`src/rtl/div_unit.sv`:
```
// div_unit: iterative RV32M DIV/DIVU/REM/REMU unit.
// Radix-2 restoring divider that produces one quotient bit per clock.
// The result is presented as a one-cycle rd write strobe for the regfile.
// Divide-by-zero and signed overflow bypass the iteration and finish in one clock.
module div_unit #(
  parameter int DW = 32,
  parameter int AW = 5
) (
  input  logic          i_clk,
  input  logic          i_rst_n,
  input  logic          i_start,
  input  logic [1:0]    i_op,
  input  logic [DW-1:0] i_rs1_data,
  input  logic [DW-1:0] i_rs2_data,
  input  logic [AW-1:0] i_rd_addr,
  input  logic          i_kill,
  output logic          o_busy,
  output logic          o_done,
  output logic          o_rd_wren,
  output logic [AW-1:0] o_rd_addr,
  output logic [DW-1:0] o_rd_data
);

  localparam logic [1:0] ST_IDLE = 2'd0;
  localparam logic [1:0] ST_CALC = 2'd1;
  localparam logic [1:0] ST_DONE = 2'd2;

  localparam int CW = $clog2(DW);
  localparam logic [CW-1:0] CNT_LOAD = CW'(DW - 1);
  localparam logic [DW-1:0] INT_MIN  = {1'b1, {(DW-1){1'b0}}};

  // Control state
  logic [1:0]    state_reg, state_next;
  logic [CW-1:0] cnt_reg;

  // Operation context captured at acceptance
  logic          op_rem_reg;   // 1: return remainder, 0: return quotient
  logic          neg_q_reg;    // quotient must be negated at the end
  logic          neg_r_reg;    // remainder must be negated at the end
  logic [AW-1:0] rd_addr_reg;

  // Iteration registers: quo_reg starts as the dividend magnitude and is
  // shifted left, its MSB feeding the partial remainder while quotient bits
  // enter from the right.
  logic [DW-1:0] quo_reg;
  logic [DW-1:0] rem_reg;
  logic [DW-1:0] dvs_reg;

  // Presented result, held until the next result is produced
  logic [DW-1:0] res_data_reg;
  logic [AW-1:0] res_addr_reg;

  // Request decode
  logic          accept;
  logic          is_signed;
  logic          a_neg, b_neg;
  logic [DW-1:0] a_mag, b_mag;
  logic          div_zero, overflow, special;
  logic [DW-1:0] special_res;

  // One restoring step
  logic [DW:0]   shift_val;
  logic [DW:0]   diff;
  logic          step_ok;
  logic [DW-1:0] rem_step;
  logic [DW-1:0] quo_step;
  logic [DW-1:0] fix_q, fix_r, calc_res;
  logic          last_step;

  assign accept    = (state_reg == ST_IDLE) && i_start && !i_kill;
  assign is_signed = ~i_op[0];
  assign a_neg     = is_signed & i_rs1_data[DW-1];
  assign b_neg     = is_signed & i_rs2_data[DW-1];
  assign a_mag     = a_neg ? (~i_rs1_data + 1'b1) : i_rs1_data;
  assign b_mag     = b_neg ? (~i_rs2_data + 1'b1) : i_rs2_data;
  assign div_zero  = (i_rs2_data == '0);
  assign overflow  = is_signed && (i_rs1_data == INT_MIN) && (&i_rs2_data);
  assign special   = div_zero || overflow;

  // Divide by zero: q = all ones, r = dividend.
  // Signed overflow: q = dividend (INT_MIN), r = 0.
  assign special_res = div_zero ? (i_op[1] ? i_rs1_data : '1)
                                : (i_op[1] ? '0 : i_rs1_data);

  // The partial remainder is DW+1 bits wide only for the trial subtraction;
  // it is always below the divisor afterwards, so DW bits of state suffice.
  assign shift_val = {rem_reg, quo_reg[DW-1]};
  assign diff      = shift_val - {1'b0, dvs_reg};
  assign step_ok   = ~diff[DW];
  assign rem_step  = step_ok ? diff[DW-1:0] : shift_val[DW-1:0];
  assign quo_step  = {quo_reg[DW-2:0], step_ok};

  assign fix_q     = neg_q_reg ? (~quo_step + 1'b1) : quo_step;
  assign fix_r     = neg_r_reg ? (~rem_step + 1'b1) : rem_step;
  assign calc_res  = op_rem_reg ? fix_r : fix_q;

  assign last_step = (state_reg == ST_CALC) && !i_kill && (cnt_reg == '0);

  // Next-state selection for IDLE/CALC/DONE
  always_comb begin
    state_next = state_reg;
    case (state_reg)
      ST_IDLE: begin
        if (accept) state_next = special ? ST_DONE : ST_CALC;
      end
      ST_CALC: begin
        if (i_kill)              state_next = ST_IDLE;
        else if (cnt_reg == '0)  state_next = ST_DONE;
      end
      ST_DONE: state_next = ST_IDLE;
      default: state_next = ST_IDLE;
    endcase
  end

  // State register; reset drops any operation in flight
  always_ff @(posedge i_clk or negedge i_rst_n) begin
    if (!i_rst_n) state_reg <= ST_IDLE;
    else          state_reg <= state_next;
  end

  // Capture operands on acceptance, then run one shift/subtract per clock
  always_ff @(posedge i_clk or negedge i_rst_n) begin
    if (!i_rst_n) begin
      cnt_reg     <= '0;
      op_rem_reg  <= 1'b0;
      neg_q_reg   <= 1'b0;
      neg_r_reg   <= 1'b0;
      rd_addr_reg <= '0;
      quo_reg     <= '0;
      rem_reg     <= '0;
      dvs_reg     <= '0;
    end else if (accept) begin
      cnt_reg     <= CNT_LOAD;
      op_rem_reg  <= i_op[1];
      neg_q_reg   <= a_neg ^ b_neg;
      neg_r_reg   <= a_neg;
      rd_addr_reg <= i_rd_addr;
      quo_reg     <= a_mag;
      rem_reg     <= '0;
      dvs_reg     <= b_mag;
    end else if ((state_reg == ST_CALC) && !i_kill) begin
      cnt_reg     <= cnt_reg - CW'(1);
      quo_reg     <= quo_step;
      rem_reg     <= rem_step;
    end
  end

  // Result register: written by the bypass path or by the last iteration
  always_ff @(posedge i_clk or negedge i_rst_n) begin
    if (!i_rst_n) begin
      res_data_reg <= '0;
      res_addr_reg <= '0;
    end else if (accept && special) begin
      res_data_reg <= special_res;
      res_addr_reg <= i_rd_addr;
    end else if (last_step) begin
      res_data_reg <= calc_res;
      res_addr_reg <= rd_addr_reg;
    end
  end

  assign o_busy    = (state_reg != ST_IDLE);
  assign o_done    = (state_reg == ST_DONE);
  assign o_rd_wren = o_done && (res_addr_reg != '0);
  assign o_rd_addr = res_addr_reg;
  assign o_rd_data = res_data_reg;

endmodule

```
`config.mk`:
```
export PLATFORM = ihp-sg13g2
export DESIGN_NAME = div_unit
export DESIGN_NICKNAME = d
export VERILOG_FILES = /design/src/rtl/div_unit.sv
export SDC_FILE = /design/constraint.sdc
export NUM_CORES = 1
export LEC_CHECK = 0
export BUFFER_PORTS_ARGS = -buffer_cell sg13g2_buf_2
export CAP_MARGIN = 30
export CORE_UTILIZATION = 39
export CTS_BUF_LIST = sg13g2_buf_4 sg13g2_buf_8
export DETAILED_ROUTE_END_ITERATION = 12
export GPL_ROUTABILITY_DRIVEN = 0
export HOLD_SLACK_MARGIN = 0.02
export SYNTH_ARGS = -nofsm -noshare
export SYNTH_HDL_FRONTEND = slang
export SYNTH_SLANG_ARGS = --single-unit
```
`constraint.sdc`:
```
create_clock -name i_clk -period 5.3 [get_ports i_clk]
set_clock_uncertainty 0.05 [all_clocks]
set_input_delay 1.06 -clock i_clk [delete_from_list [all_inputs] [get_ports i_clk]]
set_output_delay 1.06 -clock i_clk [all_outputs]
set_load 0.005 [all_outputs]
```
`ihp-sg13g2_excerpts/config.mk`:
```
# From ihp-sg13g2/config.mk (excerpt)
# The design's config.mk overrides what is set with ?=.
export DONT_USE_CELLS += \
sg13g2_lgcp_1 \
sg13g2_sighold \
sg13g2_slgcp_1 \
sg13g2_dfrbp_2
export CORE_MARGIN ?= 17.5
export PLACE_DENSITY ?= 0.65
export MIN_ROUTING_LAYER    ?= Metal2
export MAX_ROUTING_LAYER    ?= Metal5
```
`ihp-sg13g2_excerpts/tech.lef`:
```
# From ihp-sg13g2/lef/sg13g2_tech.lef (excerpt)
LAYER Metal1
  TYPE ROUTING ;
  DIRECTION HORIZONTAL ;
  PITCH 0.42 ;
  WIDTH 0.16 ;
END Metal1
LAYER Metal2
  TYPE ROUTING ;
  DIRECTION VERTICAL ;
  PITCH 0.48 ;
  WIDTH 0.20 ;
END Metal2
LAYER Metal3
  TYPE ROUTING ;
  DIRECTION HORIZONTAL ;
  PITCH 0.42 ;
  WIDTH 0.20 ;
END Metal3
LAYER Metal4
  TYPE ROUTING ;
  DIRECTION VERTICAL ;
  PITCH 0.48 ;
  WIDTH 0.20 ;
END Metal4
LAYER Metal5
  TYPE ROUTING ;
  DIRECTION HORIZONTAL ;
  PITCH 0.42 ;
  WIDTH 0.20 ;
END Metal5
# From ihp-sg13g2/lef/sg13g2_stdcell.lef (excerpt)
SITE CoreSite
  CLASS CORE ;
  SIZE 0.48 BY 3.78 ;
END CoreSite
```
`ihp-sg13g2_excerpts/setRC.tcl`:
```
# From ihp-sg13g2/setRC.tcl (excerpt)
# Resistance in kohm and capacitance in pF, per um of wire. Final timing uses extracted values instead.
set_layer_rc -layer Metal2 -resistance 2.53519E-03 -capacitance 1.69121E-04
set_layer_rc -layer Metal3 -resistance 1.54329E-03 -capacitance 1.82832E-04
set_layer_rc -layer Metal4 -resistance 6.31424E-04 -capacitance 1.66454E-04
set_layer_rc -layer Metal5 -resistance 6.84051E-04 -capacitance 8.57431E-05
set_wire_rc -signal -resistance 2.07259E-03 -capacitance 1.73072E-04
set_wire_rc -clock -resistance 2.48603E-03 -capacitance 1.44812E-04
```
`ihp-sg13g2_excerpts/cells.lib`:
```
/* Excerpt of the cell library that the flow read, with its values unchanged. Cells: for some kinds
   of gate, the type with the most instances after synthesis. Some cells of the worst setup path
   after synthesis are included. Delay tables are given for some arcs of that path, cut to the rows
   and columns near its slews and loads. Where several tables fit an arc's edges, the slowest sets
   its delay; tables that set no delay on this path are left out. Other cells, attributes and tables
   are omitted. */
/* ihp-sg13g2/lib/sg13g2_stdcell_typ_1p20V_25C.lib */
library (sg13g2_stdcell_typ_1p20V_25C) {
  delay_model : table_lookup;
  capacitive_load_unit (1,pf);
  leakage_power_unit : "1pW";
  time_unit : "1ns";
  voltage_unit : "1V";
  input_threshold_pct_fall : 50;
  input_threshold_pct_rise : 50;
  nom_temperature : 25;
  nom_voltage : 1.2;
  output_threshold_pct_fall : 50;
  output_threshold_pct_rise : 50;
  slew_lower_threshold_pct_fall : 20;
  slew_lower_threshold_pct_rise : 20;
  slew_upper_threshold_pct_fall : 80;
  slew_upper_threshold_pct_rise : 80;
  operating_conditions (sg13g2_stdcell_typ_1p20V_25C) {
    process : 1;
    temperature : 25;
    voltage : 1.2;
  }
  lu_table_template (TIMING_DELAY_7x7ds1) {
    variable_1 : input_net_transition;
    variable_2 : total_output_net_capacitance;
  }
  cell (sg13g2_a22oi_1) {
    area : 10.8486;
    pin (Y) {
      direction : "output";
      function : "!((A1*A2)+(B1*B2))";
      max_capacitance : 0.3;
      timing () {
        related_pin : "A2";
        timing_sense : negative_unate;
        timing_type : combinational;
        when : "(A1 * B1)";
        cell_fall (TIMING_DELAY_7x7ds1) {
          index_1 ("0.0966, 0.174");
          index_2 ("0.001, 0.0234, 0.039");
          values ( \
            "0.0785711, 0.180684, 0.24529", \
            "0.0991092, 0.213344, 0.280313" \
          );
        }
      }
    }
    pin (A1) {
      direction : "input";
      capacitance : 0.00310361;
      rise_capacitance : 0.00308057;
      fall_capacitance : 0.00312665;
    }
    pin (A2) {
      direction : "input";
      capacitance : 0.00309569;
      rise_capacitance : 0.00314706;
      fall_capacitance : 0.00304433;
    }
    pin (B1) {
      direction : "input";
      capacitance : 0.00303787;
      rise_capacitance : 0.00317505;
      fall_capacitance : 0.0029007;
    }
    pin (B2) {
      direction : "input";
      capacitance : 0.00301539;
      rise_capacitance : 0.00307879;
      fall_capacitance : 0.002952;
    }
  }
  cell (sg13g2_buf_1) {
    area : 7.2576;
    cell_leakage_power : 110.317;
    pin (X) {
      direction : "output";
      function : "A";
      max_capacitance : 0.3;
      timing () {
        related_pin : "A";
        timing_sense : positive_unate;
        timing_type : combinational;
        cell_rise (TIMING_DELAY_7x7ds1) {
          index_1 ("0.0186, 0.0966");
          index_2 ("0.001, 0.0234");
          values ( \
            "0.0497009, 0.115315", \
            "0.0829743, 0.149228" \
          );
        }
      }
    }
    pin (A) {
      direction : "input";
      capacitance : 0.00226339;
      rise_capacitance : 0.00229273;
      fall_capacitance : 0.00223405;
    }
  }
  cell (sg13g2_dfrbpq_1) {
    area : 48.9888;
    cell_leakage_power : 510.516;
    pin (Q) {
      direction : "output";
      function : "IQ";
      max_capacitance : 0.3;
    }
    pin (CLK) {
      direction : "input";
      capacitance : 0.00276968;
      rise_capacitance : 0.00296935;
      fall_capacitance : 0.00253673;
    }
    pin (D) {
      direction : "input";
      capacitance : 0.00141962;
      rise_capacitance : 0.00140953;
      fall_capacitance : 0.00142972;
    }
    pin (RESET_B) {
      direction : "input";
      capacitance : 0.00508666;
      rise_capacitance : 0.00509659;
      fall_capacitance : 0.00507838;
    }
    ff (IQ,IQN) {
      clear : "RESET_B'";
      clocked_on : "CLK";
      next_state : "D";
    }
  }
  cell (sg13g2_nand2_1) {
    area : 7.2576;
    cell_leakage_power : 81.2456;
    pin (Y) {
      direction : "output";
      function : "!(A*B)";
      max_capacitance : 0.3;
    }
    pin (A) {
      direction : "input";
      capacitance : 0.00288593;
      rise_capacitance : 0.00292764;
      fall_capacitance : 0.00284422;
    }
    pin (B) {
      direction : "input";
      capacitance : 0.00297812;
      rise_capacitance : 0.00309603;
      fall_capacitance : 0.0028602;
    }
  }
  cell (sg13g2_nand3b_1) {
    area : 12.7008;
    pin (Y) {
      direction : "output";
      function : "!(!A_N*B*C)";
      max_capacitance : 0.3;
      timing () {
        related_pin : "B";
        timing_sense : negative_unate;
        timing_type : combinational;
        cell_fall (TIMING_DELAY_7x7ds1) {
          index_1 ("0.0966, 0.174");
          index_2 ("0.001, 0.0234");
          values ( \
            "0.0810279, 0.225939", \
            "0.0980159, 0.25704" \
          );
        }
      }
    }
    pin (A_N) {
      direction : "input";
      capacitance : 0.00222256;
      rise_capacitance : 0.00225252;
      fall_capacitance : 0.00219259;
    }
    pin (B) {
      direction : "input";
      capacitance : 0.00297309;
      rise_capacitance : 0.00307879;
      fall_capacitance : 0.00286738;
    }
    pin (C) {
      direction : "input";
      capacitance : 0.00298984;
      rise_capacitance : 0.00311115;
      fall_capacitance : 0.00286853;
    }
  }
  cell (sg13g2_nor3_2) {
    area : 16.3296;
    pin (Y) {
      direction : "output";
      function : "!(A+B+C)";
      max_capacitance : 0.6;
      timing () {
        related_pin : "C";
        timing_sense : negative_unate;
        timing_type : combinational;
        cell_rise (TIMING_DELAY_7x7ds1) {
          index_1 ("0.0186, 0.0966, 0.174, 0.3294");
          index_2 ("0.001, 0.0468");
          values ( \
            "0.0462979, 0.253526", \
            "0.0695274, 0.282839", \
            "0.0837911, 0.313448", \
            "0.103388, 0.372808" \
          );
        }
      }
    }
    pin (A) {
      direction : "input";
      capacitance : 0.00575969;
      rise_capacitance : 0.00569391;
      fall_capacitance : 0.00582547;
    }
    pin (B) {
      direction : "input";
      capacitance : 0.0057518;
      rise_capacitance : 0.00575015;
      fall_capacitance : 0.00575344;
    }
    pin (C) {
      direction : "input";
      capacitance : 0.00557185;
      rise_capacitance : 0.00574315;
      fall_capacitance : 0.00540054;
    }
  }
  cell (sg13g2_o21ai_1) {
    area : 9.072;
    cell_leakage_power : 126.64;
    pin (Y) {
      direction : "output";
      function : "!((A1+A2)*B1)";
      max_capacitance : 0.3;
    }
    pin (A1) {
      direction : "input";
      capacitance : 0.00337155;
      rise_capacitance : 0.00346418;
      fall_capacitance : 0.00327892;
    }
    pin (A2) {
      direction : "input";
      capacitance : 0.0033406;
      rise_capacitance : 0.00352754;
      fall_capacitance : 0.00315366;
    }
    pin (B1) {
      direction : "input";
      capacitance : 0.00320963;
      rise_capacitance : 0.00329962;
      fall_capacitance : 0.00311964;
    }
  }
}
```
=== Word-level counts from Yosys, hierarchy flattened ===
Index checks and enable logic that the tools add are counted.

* Bitwise operators: 9
* Reduce and logical (&&, ||, !) cells: 19
* Shift operators: 0
* $add $sub $neg: 6
* Eq/ne operators: 5
* Div/mod/pow operators: 0
* Order comparisons: 0
* Multipliers: 0
* Mux-type cells: 24

{| class="wikitable"
|+ Operators with widths
! operator !! number
|-
| $mux 32 || 15
|-
| $add 32x1->32 const B || 4
|-
| $not 32->32 || 4
|-
| $sub 33x32->33 || 1
|-
| $eq 32x32->1 const B || 1
|-
| $logic_not 32->1 || 1
|-
| $reduce_and 32->1 || 1
|-
| $mux 5 || 4
|-
| $logic_and 1x1->1 || 8
|-
| $mux 2 || 4
|-
| $reduce_bool 2->1 || 3
|-
| $logic_not 5->1 || 1
|-
| $reduce_bool 5->1 || 1
|-
| $sub 5x1->5 const B || 1
|-
| $pmux 2 s2 || 1
|-
| $ne 3x2->1 const B || 1
|-
| $and 1x1->1 || 2
|-
| $eq 2x1->1 const B || 1
|-
| $eq 2x2->1 const B || 1
|-
| $logic_not 2->1 || 1
|-
| $ne 2x2->1 const B || 1
|-
| $not 1->1 || 2
|-
| $reduce_and 2->1 || 1
|-
| $logic_not 1->1 || 1
|-
| other kinds (2) || 2
|}

* Input port bits: 75
* Memories kept: 0
* Output and inout bits: 40
* Bits in registers: 148
* ROM bits: 0
* Bits in latches: 0
* Logic and storage cells: 74
* RAM bits: 0

=== Logic depth before layout (Yosys ltp) ===
* Depth after elaboration: 8
* Mapped depth: 25
* Mapped depth without buffers: 16

=== Worst setup path after synthesis ===
No wires, ideal clock.

* Path kind: input-to-reg
* Start: in i_rs2_data[0]
* End: reg res_data_reg[10], in the netlist o_rd_data[10]
* Stages on the path: 20
* Required time: 5.131 ns
* Slack: 1.588 ns
* Buffers on the path: 5
* Arrival time: 3.543 ns
* Library setup time: 0.119 ns
* Cell sequence: buf_2 -> or4_1 -> nor4_2 -> and4_1 -> buf_1 -> nand4_1 -> nor4_2 -> nand3b_1 -> nor3_2 -> nand3_1 -> buf_1 -> or3_1 -> nor4_2 -> a22oi_1 -> nand2b_1 -> nor2_1 -> buf_4 -> buf_4 -> a221oi_1 -> a21o_1

* Word-level cells in the longest chain between the ends: 5
* Elaborated cells on any way between the ends: 8
* Classes of those cells: 2 x mux; 6 x reduce/logical

{| class="wikitable"
|+ RTL lines
! what !! RTL line !! source
|-
| start: declaration || 14 || <nowiki>input logic [DW-1:0] i_rs2_data,</nowiki>
|-
| $reduce_and 32->1 || 77 || <nowiki>assign overflow = is_signed && (i_rs1_data == INT_MIN) && (&i_rs2_data);</nowiki>
|-
| $logic_and 1x1->1 || 77 ||
|-
| $logic_or 1x1->1 || 78 || <nowiki>assign special = div_zero || overflow;</nowiki>
|-
| $logic_and 1x1->1 || 153 || <nowiki>end else if (accept && special) begin</nowiki>
|-
| $mux 32 / $reduce_bool 2->1 (equally long branches) || n/a ||
|-
| end signal: assignment || 154 || <nowiki>res_data_reg <= special_res;</nowiki>
|-
| end signal: assignment || 157 || <nowiki>res_data_reg <= calc_res;</nowiki>
|-
| end: declaration || 50 || <nowiki>logic [DW-1:0] res_data_reg;</nowiki>
|}

Parallel ways exist; a longest one is shown, timed or not.
A chain may end at the register's enable or synchronous reset.

=== Worst setup path after layout ===
* Start: in i_rs2_data[0]
* End: reg res_data_reg[6], in the netlist o_rd_data[6]

The elaborated chain is that of the path after synthesis.

=== Cells and area after synthesis, for the excerpt's cell types ===
{| class="wikitable"
|+ Cells by type
! library cell !! number !! area (um^2)
|-
| nand2_1 || 222 || 1611.2
|-
| o21ai_1 || 211 || 1914.2
|-
| buf_1 || 175 || 1270.1
|-
| dfrbpq_1 || 148 || 7250.3
|-
| a22oi_1 || 18 || 195.3
|-
| nand3b_1 || 16 || 203.2
|-
| nor3_2 || 4 || 65.3
|-
| types not in the excerpt (32) || 1135 || 12258.1
|-
| total || 1929 || 24767.7
|}

=== Cell delays on the worst setup path before layout ===
No wires, ideal clock.

* Path kind: input-to-reg
* Arrival at the input port: 1.0600 ns

{| class="wikitable"
|+ Arcs
! library cell !! arc !! edges !! input transition (ns) !! load capacitance (pF) !! cell delay (ns)
|-
| buf_2 || A->X || fall->fall || 0.0000 || 0.0173 || 0.0742
|-
| or4_1 || A->X || fall->fall || 0.0389 || 0.0104 || 0.2297
|-
| nor4_2 || D->Y || fall->rise || 0.0658 || 0.0087 || 0.1235
|-
| and4_1 || D->X || rise->rise || 0.1375 || 0.0023 || 0.1833
|-
| buf_1 || A->X || rise->rise || 0.0369 || 0.0092 || 0.0817
|-
| nand4_1 || D->Y || rise->fall || 0.0480 || 0.0104 || 0.1682
|-
| nor4_2 || D->Y || fall->rise || 0.1504 || 0.0092 || 0.1503
|-
| nand3b_1 || B->Y || rise->fall || 0.1524 || 0.0114 || 0.1653
|-
| nor3_2 || C->Y || fall->rise || 0.1310 || 0.0092 || 0.1154
|-
| nand3_1 || C->Y || rise->fall || 0.1090 || 0.0022 || 0.0935
|-
| buf_1 || A->X || fall->fall || 0.0501 || 0.0110 || 0.0909
|-
| or3_1 || B->X || fall->fall || 0.0443 || 0.0101 || 0.1680
|-
| nor4_2 || D->Y || fall->rise || 0.0557 || 0.0098 || 0.1271
|-
| a22oi_1 || A2->Y || rise->fall || 0.1454 || 0.0078 || 0.1250
|-
| nand2b_1 || A_N->Y || fall->fall || 0.0881 || 0.0064 || 0.1146
|-
| nor2_1 || B->Y || fall->rise || 0.0628 || 0.0039 || 0.0662
|-
| buf_4 || A->X || rise->rise || 0.0587 || 0.0284 || 0.1149
|-
| buf_4 || A->X || rise->rise || 0.0465 || 0.0306 || 0.1101
|-
| a221oi_1 || B2->Y || rise->fall || 0.0481 || 0.0026 || 0.0681
|-
| a21o_1 || B1->X || fall->fall || 0.0710 || 0.0014 || 0.1132
|}

* Arrival time: 3.5430 ns
* Required time: 5.1309 ns
* Slack: 1.5879 ns

==> results.md <==
* Outcome: complete, but fails checks
* Failing checks: fanout limit
* Max FO, Critical Path at 8
* Metal2 track demand over resource at 23.30%
* Taps Inserted at 0
* Slew Viols, Final at 0
* Critical Path Start Type: input port
* Leakage at 2397 nW
* Chip Width at 287.0 um
* Post-synthesis register bit count at 148
* Vias per inst at 6.745
* Placed cells at 1943
* Max-fanout violation count at 1
* First-pass GRT wire length at 90700 um
* Final nets at 2069
* Max stage delay on crit path at 260 ps
* Number of global-route vias before repair at 13410
* Hold Vio Cnt, Final at 0
* Core Region at 62750 um2
* Crit path top cell by count: nor4_2
* Synth Warn # at 1
* Register Area at 7250 um2
* Post-CTS Repair Setup Buffers at 0
* GR Overflow Total at 0
* Post-synthesis sequential area ratio at 29.27%
* CTS tree: built
* Syn_nets at 2004
* DIE AREA at 82370 um2
* Area occupied by multi-input gates at 14830 um2
* Clock latency on the worst-skew pair at 310 ps
* # rows at 66
* Port Buf Inserts at 114
* Final wirelength at 59380 um
* Main flop type after synthesis: dfrbpq_1
* GRT Metal4 Usage at 0.6713%
* Fin crit period at 4392 ps
* CTS Buf Count at 49
* Number of buffer and inverter stages on the critical path at 3
* Fin crit share at 82.87%
* Area Growth Syn to Fin at 4.710%
* Max-cap viol count at 0
* Worst-margin pin slew at 599.8 ps
* Post_cts resized at 0
* DR iter-0 viols at 854
* Max clock buf depth at 3
* Drt wl/cell at 29.63 um
* Largest net degree at the start of global routing at 17
* Mapped Area at 24770 um2
* Mean Syn Cell Area at 12.84 um2
* DRC at 0
* CP Data Arrival Time at 4540 ps
* Routed Antenna Nets at 0
* Max Clk Rate at 227.7 MHz
* Post-DP HPWL at 48470 um
* Initial antenna violation count at 0
* Die Ht at 287.0 um
* Clock transition at path regs at 20 ps
* Clock sinks at 148
* Min Hold Slack at 231.4 ps
* Vias at 13520
* Setup TNS Final at 0 ps
* CP cell instances: buf_2 -> or4_1 -> nor4_2 -> and4_1 -> nand4_1 -> nor4_2 -> nand3b_1 -> nor3_2 -> nand3_1 -> or3_1 -> nor4_2 -> a22oi_1 -> nand2b_1 -> nor2_1 -> buf_1 -> buf_1 -> a221oi_1 -> a21o_1
* Gr busiest metal: Metal2
* Distinct cell type count after synthesis at 39
* Final-report setup violation count at 0
* Metal3 GRT Util at 14.48%
* CP Class: in2reg
* H-tree Lvls at 5
* Fillcell total at 4052
* CP endpoint kind: flop
* Fraction of layout cells with a size suffix above 1 at 9.182%
* Min-Delay Path Class: reg2reg
* Crit-path slowest cell: nor4_2
* Slew headroom at 76.08%
* Mapped Cells at 1929
* IR drop worst, VDD at 0.005627 V
* RSZ-0062 raised after global routing: no
* Count of non-filler cells in the finished layout at 2004
* CTS Root Cell: buf_8
* GR Util All Layers at 9.383%
* Hold_buf cts at 0
* N_diodes at 0
* I/O pin total at 115
* CP required at 5440 ps
* Delay-heaviest family, CP: simple AND/OR/NAND/NOR gates
* Cell Pwr Density at 233.2 nW/um2
* Initial Util at 39.47%
* DRT Pass-1 Iters at 5
Yosys cell counts (2+ instances only):
cell type / number / area, um2
nor2_1: 141 / 1023
or4_1: 13 / 188.7
a22oi_1: 18 / 195.3
xnor2_1: 120 / 1742
nand2b_2: 3 / 43.55
nor2b_1: 42 / 381.0
a221oi_1: 55 / 798.3
buf_4: 20 / 290.3
nand2_2: 2 / 21.77
nor4_2: 8 / 174.2
o21ai_1: 211 / 1914
or2_1: 21 / 190.5
a21o_1: 34 / 431.8
nor3_1: 59 / 535.2
dfrbpq_1: 148 / 7250
or3_1: 15 / 190.5
nor4_1: 22 / 239.5
nand3_1: 61 / 553.4
buf_8: 5 / 117.9
nand2b_1: 60 / 544.3
nand4_1: 39 / 424.6
xor2_1: 58 / 841.9
nand2_1: 222 / 1611
nor3_2: 4 / 65.32
buf_2: 54 / 489.9
buf_1: 175 / 1270
and2_1: 34 / 308.4
and4_1: 13 / 188.7
nand3b_1: 16 / 203.2
mux2_1: 46 / 834.6
a21oi_1: 108 / 979.8
inv_1: 86 / 468.1
and3_1: 10 / 127.0
routing by layer:
layer / vias up / routed length [um]
Metal5: - / 30
Metal4: 9 / 3743
Metal3: 457 / 25230
Metal2: 6302 / 30380
Metal1: 6748 / -
cells in the final DEF (no fill, tap or decap), types with 61 or more instances in the layout:
cell / count
inv_1: 98
xnor2_1: 120
nand3_1: 61
o21ai_1: 211
buf_2: 114
nor2_1: 141
nand2_1: 222
dfrbpq_1: 148
buf_1: 155
a21oi_1: 108
where the power goes:
group          internal (mW)  switching, mW
sequential              1.84          0.217
clock                  0.683          0.387
combinational           1.12           1.80
total                   3.64           2.41
per-stage QoR:
step / total power, mW / instance area (um2) / setup slack [ps] / util [%]
CTS: 6.024 / 25940 / 958.0 / 41.33
finish: 6.048 / 25940 / 907.7 / 41.33
global route: 6.441 / 25940 / 588.5 / 41.33
global placement: 4.886 / 24710 / 782.4 / 39.39
detailed placement: 4.940 / 24710 / 638.3 / 39.39
floorplan: 4.424 / 24770 / 1588 / -
cell type report:
class,instances,area share (%)
multi-input cells,1439,57.18
clock inverters,12,0.2519
flip-flops and latches,148,27.96
repair buffers,269,8.325
clock buffers,49,4.456
inverters,87,1.833
final timing paths:
| check | endpoint | cells after the start | start | slack [ps] |
|---|---|---|---|---|
| min in group asynchronous | o_rd_data[6] | 1 | i_rst_n | 970 |
| max reg2reg | o_rd_data[28] | 18 | dvs_reg[0] | 920 |
| max in group asynchronous | rem_reg[20] | 5 | i_rst_n | 3230 |
| min reg2reg | dvs_reg[13] | 2 | dvs_reg[13] | 230 |
| min | dvs_reg[13] | 2 | dvs_reg[13] | 230 |
| max | o_rd_data[6] | 18 | i_rs2_data[0] | 910 |
tightest hold or removal path: stages, from the launching register on:
cell	delay, ps
dfrbpq_1	170
nand2_1	40
o21ai_1	40
kinds of logic (layout without fill, tap and decap cells):
logic type             Yosys count  after routing  synth area share, %
AND/OR/NAND/NOR                787            787                28.42
buffers and inverters          342            417                10.86
XOR/XNOR                       178            178                10.43
multiplexers                    47             47                3.524
AO/OA/AOI/OAI                  427            427                17.50
flip-flops                     148            148                29.27
(Power assumes the default switching activity.)
